This design was run with a modified .lib file in place of the original IHP SG13G2 PDK's. Gate delays, capacitances and power were changed (see the excerpt below), so these are not the results of the original IHP SG13G2. The PDK's .lef, .gds and wire RC files are unchanged.

==> config.mk <==
export PLATFORM = ihp-sg13g2
export DESIGN_NAME = inst_fetch
export DESIGN_NICKNAME = d
export VERILOG_FILES = /design/src/rtl/inst_fetch_pkg.sv /design/src/rtl/fetch_buf.sv /design/src/rtl/inst_fetch.sv
export SDC_FILE = /design/constraint.sdc
export NUM_CORES = 1
export LEC_CHECK = 0
export BUFFER_PORTS_ARGS = -buffer_cell sg13g2_buf_2
export CORE_MARGIN = 20
export CORE_UTILIZATION = 40
export CTS_CLUSTER_DIAMETER = 60
export CTS_CLUSTER_SIZE = 7
export DETAILED_ROUTE_END_ITERATION = 6
export LIB_FILES = /design/modified/sg13g2_stdcell_typ_1p20V_25C.lib
export PLACE_DENSITY_LB_ADDON = 0.3
export SYNTH_ARGS = -nofsm -noshare
export SYNTH_HDL_FRONTEND = slang
export SYNTH_SLANG_ARGS = --single-unit
export TNS_END_PERCENT = 100
==> constraint.sdc <==
create_clock -name clk -period 2.2 [get_ports clk]
set_input_delay 0.11 -clock clk [delete_from_list [all_inputs] [get_ports clk]]
set_output_delay 0.11 -clock clk [all_outputs]
set_load 0.1 [all_outputs]
==> src/rtl/inst_fetch_pkg.sv <==
// Shared fetch/decode definitions: reset address, the canonical NOP,
// RV32I major opcodes and the types used inside the fetch unit.
package inst_fetch_pkg;

  localparam logic [31:0] RESET_PC = 32'h0000_3000;
  localparam logic [31:0] NOP      = 32'h0000_0013;

  // RV32I major opcodes (inst[6:0]) shared by fetch and decode
  localparam logic [6:0] OPC_LUI      = 7'b0110111;
  localparam logic [6:0] OPC_AUIPC    = 7'b0010111;
  localparam logic [6:0] OPC_JAL      = 7'b1101111;
  localparam logic [6:0] OPC_JALR     = 7'b1100111;
  localparam logic [6:0] OPC_BRANCH   = 7'b1100011;
  localparam logic [6:0] OPC_LOAD     = 7'b0000011;
  localparam logic [6:0] OPC_STORE    = 7'b0100011;
  localparam logic [6:0] OPC_OP_IMM   = 7'b0010011;
  localparam logic [6:0] OPC_OP       = 7'b0110011;
  localparam logic [6:0] OPC_MISC_MEM = 7'b0001111;
  localparam logic [6:0] OPC_SYSTEM   = 7'b1110011;

  // BOOT is the one idle cycle after reset; RUN fetches continuously
  typedef enum logic {
    FETCH_BOOT = 1'b0,
    FETCH_RUN  = 1'b1
  } fetch_state_t;

  // One buffered instruction together with the address it came from
  typedef struct packed {
    logic [31:0] pc;
    logic [31:0] inst;
  } fetch_entry_t;

  // Force an address onto a word boundary
  function automatic logic [31:0] align_word(input logic [31:0] addr);
    return addr & 32'hFFFF_FFFC;
  endfunction

endpackage

==> src/rtl/fetch_buf.sv <==
// Two-entry FIFO of {pc, inst} between instruction memory and decode.
// Flush empties it in one cycle; a push into a full buffer is an
// upstream bug and is trapped by an assertion.
module fetch_buf
  import inst_fetch_pkg::*;
#(
  parameter int DEPTH = 2
) (
  input  logic         clk,
  input  logic         rst,
  input  logic         push,
  input  logic         pop,
  input  logic         flush,
  input  fetch_entry_t wr_entry,
  output fetch_entry_t head,
  output logic [1:0]   count
);

  localparam logic [1:0] FULL_COUNT = 2'(DEPTH);

  fetch_entry_t slots [DEPTH];
  logic         rd_ptr;
  logic         wr_ptr;
  logic         full;
  logic         empty;
  logic         do_push;
  logic         do_pop;

  // Occupancy flags and guarded push/pop so pointers never run past each other
  always_comb begin
    full    = (count == FULL_COUNT);
    empty   = (count == 2'd0);
    do_pop  = pop && !empty;
    do_push = push && (!full || do_pop);
  end

  // Pointer and count bookkeeping; reset and flush both empty the buffer
  always_ff @(posedge clk) begin
    if (rst || flush) begin
      rd_ptr <= 1'b0;
      wr_ptr <= 1'b0;
      count  <= 2'd0;
    end else begin
      if (do_push) begin
        wr_ptr <= ~wr_ptr;
      end
      if (do_pop) begin
        rd_ptr <= ~rd_ptr;
      end
      count <= count + {1'b0, do_push} - {1'b0, do_pop};
    end
  end

  // Entry storage, cleared on reset so stale words never reappear
  always_ff @(posedge clk) begin
    if (rst) begin
      for (int i = 0; i < DEPTH; i++) begin
        slots[i] <= '0;
      end
    end else if (do_push && !flush) begin
      slots[wr_ptr] <= wr_entry;
    end
  end

  // The oldest entry is always the one under the read pointer
  always_comb begin
    head = slots[rd_ptr];
  end

  // Writing a full buffer without a simultaneous pop means the issue logic is broken
  always_ff @(posedge clk) begin
    if (!rst && !flush) begin
      assert (!(push && full && !pop));
    end
  end

endmodule

==> src/rtl/inst_fetch.sv <==
// Instruction fetch unit: issues sequential word reads to instruction
// memory, buffers up to two returned words with their PCs and hands
// them to decode. A downstream redirect flushes everything in flight
// and restarts fetching at the new target on the following cycle.
module inst_fetch #(
  parameter logic [31:0] RESET_PC  = inst_fetch_pkg::RESET_PC,
  parameter int          BUF_DEPTH = 2
) (
  input  logic        clk,
  input  logic        rst,
  output logic        imem_req,
  output logic [31:0] imem_addr,
  input  logic [31:0] imem_rdata,
  output logic [31:0] inst,
  output logic [31:0] inst_pc,
  output logic        inst_valid,
  input  logic        id_ready,
  input  logic        redirect,
  input  logic [31:0] redirect_pc
);

  import inst_fetch_pkg::*;

  localparam logic [31:0] BOOT_PC   = RESET_PC & 32'hFFFF_FFFC;
  localparam logic [2:0]  BUF_LIMIT = 3'(BUF_DEPTH);

  fetch_state_t state;
  fetch_state_t state_next;
  logic         run;

  logic [31:0]  fetch_pc;
  logic [31:0]  req_pc;
  logic         inflight;
  logic         drop;

  logic [31:0]  redirect_target;
  logic [2:0]   occupancy;
  logic         pop;
  logic         push;
  logic         issue;
  logic         buf_empty;

  fetch_entry_t wr_entry;
  fetch_entry_t head;
  logic [1:0]   count;

  // State register: reset parks the unit in BOOT
  always_ff @(posedge clk) begin
    if (rst) begin
      state <= FETCH_BOOT;
    end else begin
      state <= state_next;
    end
  end

  // Next state: BOOT lasts exactly one cycle, RUN is permanent until reset
  always_comb begin
    state_next = state;
    case (state)
      FETCH_BOOT: state_next = FETCH_RUN;
      FETCH_RUN:  state_next = FETCH_RUN;
      default:    state_next = FETCH_BOOT;
    endcase
  end

  // FSM output: requests are only allowed once running
  always_comb begin
    run = (state == FETCH_RUN);
  end

  // Handshake decisions; redirect and reset override every pop, push and issue
  always_comb begin
    redirect_target = align_word(redirect_pc);
    buf_empty       = (count == 2'd0);
    inst_valid      = !rst && !buf_empty && !redirect;
    pop             = inst_valid && id_ready;
    push            = inflight && !drop && !redirect && !rst;
    occupancy       = {1'b0, count} + {2'b00, inflight} - {2'b00, pop};
    issue           = run && !rst && !redirect && (occupancy < BUF_LIMIT);
    wr_entry.pc     = req_pc;
    wr_entry.inst   = imem_rdata;
  end

  // Memory-side and decode-side outputs; reset forces the documented idle values
  always_comb begin
    imem_req  = issue;
    imem_addr = rst ? BOOT_PC : fetch_pc;
    if (rst) begin
      inst    = 32'h0;
      inst_pc = 32'h0;
    end else if (buf_empty) begin
      inst    = NOP;
      inst_pc = fetch_pc;
    end else begin
      inst    = head.inst;
      inst_pc = head.pc;
    end
  end

  // Fetch PC, inflight tracking and the drop flag for a squashed response
  always_ff @(posedge clk) begin
    if (rst) begin
      fetch_pc <= BOOT_PC;
      req_pc   <= BOOT_PC;
      inflight <= 1'b0;
      drop     <= 1'b0;
    end else begin
      inflight <= issue;
      drop     <= redirect && inflight;
      if (issue) begin
        req_pc <= fetch_pc;
      end
      if (redirect) begin
        fetch_pc <= redirect_target;
      end else if (issue) begin
        fetch_pc <= fetch_pc + 32'd4;
      end
    end
  end

  fetch_buf #(
    .DEPTH (BUF_DEPTH)
  ) u_fetch_buf (
    .clk      (clk),
    .rst      (rst),
    .push     (push),
    .pop      (pop),
    .flush    (redirect),
    .wr_entry (wr_entry),
    .head     (head),
    .count    (count)
  );

endmodule
==> ihp-sg13g2_excerpts/config.mk <==
# Some lines of ihp-sg13g2/config.mk
# The design's config.mk overrides what is set with ?=.
export DONT_USE_CELLS += \
sg13g2_lgcp_1 \
sg13g2_sighold \
sg13g2_slgcp_1 \
sg13g2_dfrbp_2
export CORE_MARGIN ?= 17.5
export PLACE_DENSITY ?= 0.65
export MIN_ROUTING_LAYER    ?= Metal2
export MAX_ROUTING_LAYER    ?= Metal5
==> ihp-sg13g2_excerpts/tech.lef <==
# Some lines of ihp-sg13g2/lef/sg13g2_tech.lef
LAYER Metal2
  TYPE ROUTING ;
  DIRECTION VERTICAL ;
  PITCH 0.48 ;
  WIDTH 0.20 ;
END Metal2
LAYER Metal3
  TYPE ROUTING ;
  DIRECTION HORIZONTAL ;
  PITCH 0.42 ;
  WIDTH 0.20 ;
END Metal3
LAYER Metal4
  TYPE ROUTING ;
  DIRECTION VERTICAL ;
  PITCH 0.48 ;
  WIDTH 0.20 ;
END Metal4
LAYER Metal5
  TYPE ROUTING ;
  DIRECTION HORIZONTAL ;
  PITCH 0.42 ;
  WIDTH 0.20 ;
END Metal5
# Some lines of ihp-sg13g2/lef/sg13g2_stdcell.lef
SITE CoreSite
  CLASS CORE ;
  SIZE 0.48 BY 3.78 ;
END CoreSite
==> ihp-sg13g2_excerpts/setRC.tcl <==
# Some lines of ihp-sg13g2/setRC.tcl
# Resistance in kohm and capacitance in pF, per um of wire. Final timing uses extracted values instead.
set_layer_rc -layer Metal2 -resistance 2.53519E-03 -capacitance 1.69121E-04
set_layer_rc -layer Metal3 -resistance 1.54329E-03 -capacitance 1.82832E-04
set_layer_rc -layer Metal4 -resistance 6.31424E-04 -capacitance 1.66454E-04
set_layer_rc -layer Metal5 -resistance 6.84051E-04 -capacitance 8.57431E-05
set_wire_rc -signal -resistance 2.07259E-03 -capacitance 1.73072E-04
set_wire_rc -clock -resistance 2.48603E-03 -capacitance 1.44812E-04
==> ihp-sg13g2_excerpts/modified/cells.lib <==
/* Modified .lib (not the original IHP SG13G2 values) */
/* An excerpt, not the whole library; the values are the modified ones that the flow read. It holds,
   for a selection of cell families, the type with the most total area after synthesis. It also
   covers part of the worst setup path after layout. Some of that path's arcs have their delay
   table, with only the index points near the path's slews and loads. Of an arc's conditions, only
   those that set its delay on the path are kept. Further tables are examples, with their first few
   index points only. Other cells, attributes and tables are omitted. */
/* /design/modified/sg13g2_stdcell_typ_1p20V_25C.lib (modified) */
library (sg13g2_stdcell_typ_1p20V_25C) {
  delay_model : table_lookup;
  capacitive_load_unit (1,pf);
  leakage_power_unit : "1pW";
  time_unit : "1ns";
  voltage_unit : "1V";
  nom_voltage : 1.2;
  power_lut_template (POWER_7x7ds1) {
    variable_1 : input_transition_time;
    variable_2 : total_output_net_capacitance;
  }
  lu_table_template (TIMING_DELAY_7x7ds1) {
    variable_1 : input_net_transition;
    variable_2 : total_output_net_capacitance;
  }
  power_lut_template (passive_POWER_7x1ds1) {
    variable_1 : input_transition_time;
  }
  cell (sg13g2_a21oi_1) {
    area : 9.072;
    cell_leakage_power : 107.608;
    pin (Y) {
      direction : "output";
      function : "!((A1*A2)+B1)";
    }
    pin (A1) {
      direction : "input";
      capacitance : 0.00364684;
    }
    pin (A2) {
      direction : "input";
      capacitance : 0.00368988;
    }
    pin (B1) {
      direction : "input";
      capacitance : 0.00348273;
    }
  }
  cell (sg13g2_a21oi_2) {
    area : 14.5152;
    pin (Y) {
      direction : "output";
      function : "!((A1*A2)+B1)";
      timing () {
        related_pin : "A1";
        timing_sense : negative_unate;
        timing_type : combinational;
        cell_rise (TIMING_DELAY_7x7ds1) {
          index_1 ("0.0186, 0.0966");
          index_2 ("0.001, 0.0468");
          values ( \
            "0.0734254, 0.307054", \
            "0.115752, 0.362736" \
          );
        }
      }
    }
    pin (A1) {
      direction : "input";
      capacitance : 0.00703378;
    }
    pin (A2) {
      direction : "input";
      capacitance : 0.00735714;
    }
    pin (B1) {
      direction : "input";
      capacitance : 0.00682453;
    }
  }
  cell (sg13g2_and2_1) {
    area : 9.072;
    cell_leakage_power : 100.455;
    pin (X) {
      direction : "output";
      function : "(A*B)";
      timing () {
        related_pin : "A";
        timing_sense : positive_unate;
        timing_type : combinational;
        cell_rise (TIMING_DELAY_7x7ds1) {
          index_1 ("0.0186, 0.0966, 0.174");
          index_2 ("0.001, 0.0234, 0.039");
          values ( \
            "0.0901646, 0.183712, 0.243148", \
            "0.133943, 0.228813, 0.288146", \
            "0.162671, 0.258665, 0.318305" \
          );
        }
      }
    }
    pin (A) {
      direction : "input";
      capacitance : 0.00251713;
    }
    pin (B) {
      direction : "input";
      capacitance : 0.00251076;
    }
  }
  cell (sg13g2_buf_1) {
    area : 7.2576;
    cell_leakage_power : 88.2536;
    pin (X) {
      direction : "output";
      function : "A";
    }
    pin (A) {
      direction : "input";
      capacitance : 0.00248973;
    }
  }
  cell (sg13g2_buf_8) {
    area : 23.5872;
    pin (X) {
      direction : "output";
      function : "A";
      timing () {
        related_pin : "A";
        timing_sense : positive_unate;
        timing_type : combinational;
        cell_fall (TIMING_DELAY_7x7ds1) {
          index_1 ("0.0186, 0.0966");
          index_2 ("0.001, 0.1872");
          values ( \
            "0.0731273, 0.149157", \
            "0.11623, 0.193663" \
          );
        }
      }
    }
    pin (A) {
      direction : "input";
      capacitance : 0.00942236;
    }
  }
  cell (sg13g2_dfrbpq_1) {
    area : 48.9888;
    cell_leakage_power : 311.415;
    pin (Q) {
      direction : "output";
      function : "IQ";
    }
    pin (CLK) {
      direction : "input";
      capacitance : 0.0034898;
      internal_power () {
        rise_power (passive_POWER_7x1ds1) {
          index_1 ("0.0186, 0.0966");
          values ( \
            "0.0107154, 0.0103407" \
          );
        }
      }
    }
    pin (D) {
      direction : "input";
      capacitance : 0.00178872;
    }
    pin (RESET_B) {
      direction : "input";
      capacitance : 0.00640919;
    }
    ff (IQ,IQN) {
      clear : "RESET_B'";
      clocked_on : "CLK";
      next_state : "D";
    }
  }
  cell (sg13g2_dfrbpq_2) {
    area : 50.8032;
    pin (Q) {
      direction : "output";
      function : "IQ";
      timing () {
        related_pin : "CLK";
        timing_sense : non_unate;
        timing_type : rising_edge;
        cell_rise (TIMING_DELAY_7x7ds1) {
          index_1 ("0.0186, 0.0966");
          index_2 ("0.001, 0.0468, 0.078");
          values ( \
            "0.278015, 0.397147, 0.469455", \
            "0.340346, 0.459463, 0.531716" \
          );
        }
      }
    }
    pin (CLK) {
      direction : "input";
      capacitance : 0.00350162;
    }
    pin (D) {
      direction : "input";
      capacitance : 0.00179333;
    }
    pin (RESET_B) {
      direction : "input";
      capacitance : 0.00646471;
    }
    ff (IQ,IQN) {
      clear : "RESET_B'";
      clocked_on : "CLK";
      next_state : "D";
    }
  }
  cell (sg13g2_inv_1) {
    area : 5.4432;
    cell_leakage_power : 35.2818;
    pin (Y) {
      direction : "output";
      function : "!(A)";
      timing () {
        related_pin : "A";
        timing_sense : negative_unate;
        timing_type : combinational;
        cell_rise (TIMING_DELAY_7x7ds1) {
          index_1 ("0.0186, 0.0966");
          index_2 ("0.001, 0.0234");
          values ( \
            "0.0298188, 0.123101", \
            "0.0577584, 0.1847" \
          );
        }
      }
    }
    pin (A) {
      direction : "input";
      capacitance : 0.00372769;
    }
  }
  cell (sg13g2_mux2_1) {
    area : 18.144;
    cell_leakage_power : 130.56;
    pin (X) {
      direction : "output";
      function : "(!S*A0)+(S*A1)";
      timing () {
        related_pin : "S";
        timing_sense : negative_unate;
        timing_type : combinational;
        when : "(A0 * !A1)";
        cell_fall (TIMING_DELAY_7x7ds1) {
          index_1 ("0.0966, 0.174, 0.3294");
          index_2 ("0.001, 0.0234");
          values ( \
            "0.20811, 0.287976", \
            "0.233852, 0.313575", \
            "0.270776, 0.350613" \
          );
        }
      }
    }
    pin (A0) {
      direction : "input";
      capacitance : 0.00333666;
    }
    pin (A1) {
      direction : "input";
      capacitance : 0.00346153;
    }
    pin (S) {
      direction : "input";
      capacitance : 0.00606037;
    }
  }
  cell (sg13g2_nand2_1) {
    area : 7.2576;
    cell_leakage_power : 46.31;
    pin (Y) {
      direction : "output";
      function : "!(A*B)";
      internal_power () {
        related_pin : "B";
        rise_power (POWER_7x7ds1) {
          index_1 ("0.0186, 0.0966, 0.174");
          index_2 ("0.001, 0.0234");
          values ( \
            "0.00163043, 0.00175375", \
            "0.00150292, 0.00163996", \
            "0.00160016, 0.00158842" \
          );
        }
      }
    }
    pin (A) {
      direction : "input";
      capacitance : 0.00282821;
    }
    pin (B) {
      direction : "input";
      capacitance : 0.00291856;
    }
  }
  cell (sg13g2_nand4_1) {
    area : 10.8864;
    pin (Y) {
      direction : "output";
      function : "!(A*B*C*D)";
      timing () {
        related_pin : "D";
        timing_sense : negative_unate;
        timing_type : combinational;
        cell_fall (TIMING_DELAY_7x7ds1) {
          index_1 ("0.0186, 0.0966, 0.174");
          index_2 ("0.001, 0.0234, 0.039");
          values ( \
            "0.107014, 0.336548, 0.494636", \
            "0.140344, 0.374081, 0.532635", \
            "0.163185, 0.404332, 0.56358" \
          );
        }
      }
    }
    pin (A) {
      direction : "input";
      capacitance : 0.00281361;
    }
    pin (B) {
      direction : "input";
      capacitance : 0.00295013;
    }
    pin (C) {
      direction : "input";
      capacitance : 0.00296849;
    }
    pin (D) {
      direction : "input";
      capacitance : 0.00293935;
    }
  }
  cell (sg13g2_nor2b_1) {
    area : 9.072;
    cell_leakage_power : 108.114;
    pin (Y) {
      direction : "output";
      function : "!(A+!B_N)";
    }
    pin (A) {
      direction : "input";
      capacitance : 0.00368358;
    }
    pin (B_N) {
      direction : "input";
      capacitance : 0.00285507;
    }
  }
  cell (sg13g2_nor3_2) {
    area : 16.3296;
    pin (Y) {
      direction : "output";
      function : "!(A+B+C)";
      timing () {
        related_pin : "A";
        timing_sense : negative_unate;
        timing_type : combinational;
        cell_rise (TIMING_DELAY_7x7ds1) {
          index_1 ("0.0186, 0.0966");
          index_2 ("0.001, 0.0468, 0.078");
          values ( \
            "0.124979, 0.491378, 0.737174", \
            "0.169854, 0.540349, 0.787034" \
          );
        }
      }
    }
    pin (A) {
      direction : "input";
      capacitance : 0.00725721;
    }
    pin (B) {
      direction : "input";
      capacitance : 0.00724727;
    }
    pin (C) {
      direction : "input";
      capacitance : 0.00702053;
    }
  }
  cell (sg13g2_o21ai_1) {
    area : 9.072;
    cell_leakage_power : 70.9184;
    pin (Y) {
      direction : "output";
      function : "!((A1+A2)*B1)";
      timing () {
        related_pin : "A1";
        timing_sense : negative_unate;
        timing_type : combinational;
        cell_rise (TIMING_DELAY_7x7ds1) {
          index_1 ("0.0186, 0.0966, 0.174");
          index_2 ("0.001, 0.0234");
          values ( \
            "0.12232, 0.409237", \
            "0.174487, 0.468539", \
            "0.208408, 0.51929" \
          );
        }
      }
      internal_power () {
        related_pin : "B1";
        rise_power (POWER_7x7ds1) {
          index_1 ("0.0186, 0.0966, 0.174");
          index_2 ("0.001, 0.0234, 0.039");
          values ( \
            "0.00136365, 0.00177718, 0.00177104", \
            "0.00124016, 0.00158713, 0.0016185", \
            "0.00135955, 0.00147065, 0.00158044" \
          );
        }
      }
    }
    pin (A1) {
      direction : "input";
      capacitance : 0.00428187;
    }
    pin (A2) {
      direction : "input";
      capacitance : 0.00424256;
    }
    pin (B1) {
      direction : "input";
      capacitance : 0.00407623;
    }
  }
  cell (sg13g2_or2_1) {
    area : 9.072;
    cell_leakage_power : 103.406;
    pin (X) {
      direction : "output";
      function : "(A+B)";
      timing () {
        related_pin : "A";
        timing_sense : positive_unate;
        timing_type : combinational;
        cell_rise (TIMING_DELAY_7x7ds1) {
          index_1 ("0.0186, 0.0966");
          index_2 ("0.001, 0.0234, 0.039");
          values ( \
            "0.074404, 0.16149, 0.218822", \
            "0.12346, 0.211237, 0.268638" \
          );
        }
      }
    }
    pin (A) {
      direction : "input";
      capacitance : 0.00232062;
    }
    pin (B) {
      direction : "input";
      capacitance : 0.00215929;
    }
  }
  cell (sg13g2_tiehi) {
    area : 7.2576;
    cell_leakage_power : 43.5496;
    pin (L_HI) {
      direction : "output";
      function : "1";
    }
  }
  cell (sg13g2_xnor2_1) {
    area : 14.5152;
    cell_leakage_power : 111.017;
    pin (Y) {
      direction : "output";
      function : "!(A^B)";
      timing () {
        related_pin : "A";
        timing_sense : non_unate;
        timing_type : combinational;
        cell_rise (TIMING_DELAY_7x7ds1) {
          index_1 ("0.0186, 0.0966, 0.174");
          index_2 ("0.001, 0.0234, 0.039");
          values ( \
            "0.055484, 0.190143, 0.281874", \
            "0.0835766, 0.222955, 0.315057", \
            "0.101028, 0.251294, 0.344192" \
          );
        }
      }
    }
    pin (A) {
      direction : "input";
      capacitance : 0.00567801;
    }
    pin (B) {
      direction : "input";
      capacitance : 0.00513919;
    }
  }
}
(results with the modified .lib)
# The excerpt's cells in the synthesized netlist
# synth_cells_by_type
lib_cell	n	total_area_um2
dfrbpq_1	192	9405.8
nand2_1	391	2837.7
o21ai_1	156	1415.2
a21oi_1	120	1088.6
buf_1	111	805.6
mux2_1	34	616.9
nor2b_1	57	517.1
nand4_1	12	130.6
and2_1	11	99.8
buf_8	4	94.3
xnor2_1	6	87.1
inv_1	15	81.6
or2_1	4	36.3
tiehi	1	7.3
types not in the excerpt (19)	134	1244.3
total	1248	18468.4

# Slew, load and delay along the final worst setup path
# Loads are pin plus wire capacitance. Wire resistance can move a delay away from a plain table lookup.
# layout_path_start
path_kind	reg-to-reg
launch_clk_at_ns	0.4597
# layout_arcs
lib_cell	pins	edge_in_out	wire_delay_in_ns	input_slew_ns	fanout	load_pF	cell_delay_ns	out_arrival_ns
dfrbpq_2	CLK to Q	rise to rise	0.0000	0.0347	2	0.0093	0.3124	0.7721
nand4_1	D to Y	rise to fall	0.0001	0.0556	1	0.0034	0.1471	0.9193
buf_2	A to X	fall to fall	0.0000	0.1041	2	0.0156	0.1388	1.0581
nor4_2	D to Y	fall to rise	0.0002	0.0441	1	0.0172	0.3018	1.3601
buf_2	A to X	rise to rise	0.0005	0.3605	5	0.0232	0.2265	1.5871
nand2_2	B to Y	rise to fall	0.0004	0.0773	2	0.0124	0.1016	1.6892
buf_2	A to X	fall to fall	0.0001	0.0880	1	0.0107	0.1236	1.8129
buf_8	A to X	fall to fall	0.0001	0.0358	4	0.0295	0.0942	1.9072
nor3_2	A to Y	fall to rise	0.0001	0.0307	1	0.0081	0.1890	2.0963
mux2_1	S to X	rise to fall	0.0001	0.1799	1	0.0086	0.2624	2.3588
a21oi_2	A1 to Y	fall to rise	0.0001	0.0624	1	0.0033	0.1092	2.4681
# layout_capture
t_arrival_ns	2.4682
t_required_ns	2.4403
setup_slack_ns	-0.0278

(results with the modified .lib)
==> metrics.yaml <==
sta:
  worst_slew_pin_slew_ps: 467.9
  relSlewSlack_pct: 81.34
  skew_ps: 17.54
  timing_max_transition_violations_final: 0
  setup_viol: 3
  grt_setup_unrepaired: "yes"
  layout_setup_ws_ps: -27.83
  achievable_clock_frequency_mhz: 448.9
  fanout_violations: 1
  fin_crit_sh_pct: 101.3
  final_period_minus_worst_setup_slack_ps: 2228
  final_hold_violation_count: 0
  totalNegativeSetupSlack_ps: -43.19
logic_synthesis:
  sequential_element_share_of_the_synthesized_area_pct: 50.93
  synthDistinctLibCells: 33
  synth_warnings: 1
  ys_dominant_reg_cell: "sg13g2_dfrbpq_1"
  synth_seq_cells: 192
  synthesis.area_mm2: 0.01847
  syn-mean-instance-area_um2: 14.80
  synth_cells: 1248
outcome:
  failing_checks: "max-fanout violations, negative setup slack"
  status: "finished with violations"
placed_design:
  place.detailed.hpwl_um: 31660
  placement.io_buffers: 159
  dpl.cell_count: 1680
  gpl.final_weighted_congestion: 0.5559
  place_area_mm2: 0.02367
die:
  io_pins: 166
  die_height_um: 254.9
  core_ar_mm2: 0.04542
  rows: 56
  chipWidth_um: 254.9
  dieArea_mm2: 0.06496
  initial_core_util_pct: 40.66
  num_tap_cells: 0
pwr:
  cellLeakagePower_nw: 1013
  pwrdens_mw_per_mm2: 310.4
  totalPowerFinal_w: 0.008410
  vdd_drop_max_mv: 3.039
detailed_routing:
  num_vias: 9537
  drt.antenna.violating_nets: 0
  post_drt_wl_per_cell_um: 22.93
  drc: 0
  drt_pre_antenna_iters: 5
  vias_per_cell: 5.243
  detail_route.iter0.violations: 440
  wl_um: 41700
layout:
  n_fill_cell: 2383
  final_layout_size_suffix_gt1_share_pct: 22.98
  layout.cells.non_filler: 1819
  layout.cell_area.non_filler_mm2: 0.02709
  antenna-diode-count: 0
  layout.core_utilization_pct: 59.65
  finish.net_count: 1889
  area_overhead_vs_synth_pct: 46.68
worst_setup_path:
  worst-r2r-cell-count: 10
  crit_required_ps: 2440
  worst-path-max-fanout: 5
  path_class: "reg2reg"
  critical_path.reg2reg.startpoint: "fetch_pc[2]"
  r2r_slack_ps: -30
  crit_path_end_kind: "flip-flop"
  timing.rr.end: "fetch_pc[22]"
  startpoint_type: "flip-flop"
  cp_data_arrival_time_ps: 2470
clock_network:
  clk_latency_ps: 470
  cts_made_buffers: 49
  cts_htree_levels: 5
  cts_max_path_buffers: 3
  cts_tree: "built"
  cts.sink_count: 192
  clk_transition_reported_paths_ps: 40
  clockRootBuffer: "sg13g2_buf_8"
run:
  maxCapViolations: 0
min_path:
  hold_path_end: "fetch_pc[28]"
  min_path_type: "in2reg"
  worst_hold_startpoint: "redirect_pc[28]"
  worstHoldPathCells: 3
global_route:
  overflow: 0
  grt.total_usage_pct: 8.355
  grt_start_max_net_pins: 17
  antenna_violations_before_repair: 0
  first_global_vias: 10060
  grt_first_pass_wirelength_um: 64940
==> worst max-delay path, cell delays in order, from the launching register on <==
cell and delay (ps):
sg13g2_dfrbpq_2 310, sg13g2_nand4_1 150, sg13g2_buf_2 140, sg13g2_nor4_2 300, sg13g2_buf_2 230, sg13g2_nand2_2 100, sg13g2_buf_2 120, sg13g2_buf_8 90
sg13g2_nor3_2 190, sg13g2_mux2_1 260, sg13g2_a21oi_2 110
==> power by group <==
part / switching [W] / internal (W)
sequential: 0.0000245 / 0.00464
clock: 0.00122 / 0.00182
combinational: 0.000483 / 0.000220
==> area by class of cell <==
class | instances | area [um^2] | share of cell area, %
Sequential cell | 192 | 9417 | 34.76
Multi-Input combinational cell | 915 | 8448 | 31.18
Timing Repair Buffer | 452 | 6216 | 22.95
Clock buffer | 49 | 1504 | 5.552
Tie cell | 196 | 1422 | 5.251
Inverter | 15 | 83.46 | 0.3081
==> per-stage QoR <==
step	worst slack, ps	hold slack (ps)
2_1_floorplan	-303.7	289.3
3_3_place_gp	-215.2	380.3
3_5_place_dp	-263.5	383.4
4_1_cts	-46.31	3.524
5_1_grt	-139.4	4.621
6_report	-27.83	28.16
==> registers in the layout, summed over array words and instances (netlist names), named ones only <==
name	count
u_fetch_buf.count	2
drop	1
fetch_pc	30
inflight	1
run	1
u_fetch_buf.rd_ptr	1
req_pc	30
u_fetch_buf.slots	124
u_fetch_buf.wr_ptr	1
==> worst max-delay path by stage <==
| stage | cells past startpoint | to | from | slack, ps |
|---|---|---|---|---|
| 6_report | 10 | fetch_pc[22] | fetch_pc[2] | -30 |
| 3_5_place_dp | 7 | fetch_pc[22] | fetch_pc[5] | -260 |
| 5_1_grt | 9 | fetch_pc[4] | inflight | -140 |
| 4_1_cts | 10 | fetch_pc[19] | fetch_pc[4] | -50 |
| 3_3_place_gp | 7 | fetch_pc[22] | fetch_pc[5] | -220 |
| 2_1_floorplan | 7 | inst[21] | u_fetch_buf.count[0] | -300 |
==> layout by cell type, fill, tap and decap left out, types with 9 or more instances in the layout <==
cell type and n:
sg13g2_nor2_1 27, sg13g2_buf_16 55, sg13g2_and2_1 10, sg13g2_buf_2 157, sg13g2_nand2_1 383, sg13g2_dlygate4sd3_1 47
sg13g2_mux2_1 34, sg13g2_o21ai_1 156, sg13g2_tiehi 192, sg13g2_buf_4 32, sg13g2_inv_1 14, sg13g2_a21oi_2 42
sg13g2_nand2_2 9, sg13g2_a21oi_1 78, sg13g2_dfrbpq_1 186, sg13g2_nand4_1 12, sg13g2_buf_8 64, sg13g2_nand3_1 17
sg13g2_nor2_2 34, sg13g2_buf_1 146, sg13g2_nor2b_1 54, sg13g2_a22oi_1 11
==> cells by family after synthesis <==
group | count (synthesis) | synth area share (%)
AND/OR/NAND/NOR | 581 | 24.69
AO/OA/AOI/OAI | 290 | 14.42
flip-flops | 192 | 50.93
buffers and inverters | 139 | 5.757
multiplexers | 34 | 3.340
XOR/XNOR | 10 | 0.7859
other | 2 | 0.07859
==> synthesized netlist by cell type (5+ instances only) <==
library cell / number / share of area [%]
sg13g2_a21oi_1: 120 / 5.9
sg13g2_a22oi_1: 11 / 0.65
sg13g2_and2_1: 11 / 0.54
sg13g2_and4_1: 5 / 0.39
sg13g2_buf_1: 111 / 4.4
sg13g2_buf_2: 9 / 0.44
sg13g2_dfrbpq_1: 192 / 51
sg13g2_inv_1: 15 / 0.44
sg13g2_mux2_1: 34 / 3.3
sg13g2_nand2_1: 391 / 15
sg13g2_nand2b_1: 5 / 0.25
sg13g2_nand3_1: 17 / 0.84
sg13g2_nand4_1: 12 / 0.71
sg13g2_nor2_1: 59 / 2.3
sg13g2_nor2b_1: 57 / 2.8
sg13g2_nor3_1: 7 / 0.34
sg13g2_o21ai_1: 156 / 7.7
sg13g2_xnor2_1: 6 / 0.47
==> repair_timing <==
item                                   CTS  global route
endpoints found under the hold margin   75             4
pin swaps                               23            54
hold buffers                            43             4
resized for setup                       46           121
setup endpoints to repair               80           123
setup buffers                           14            32
==> per-layer routing <==
layer / vias to the layer above / GRT usage (%) / wire (um)
Metal5: - / 0 / 10
Metal1: 5192 / - / -
Metal3: 112 / 14.43 / 19840
Metal4: 2 / 0 / 464
Metal2: 4231 / 19.49 / 21390
Note: power is estimated with default switching activity, not from simulation.
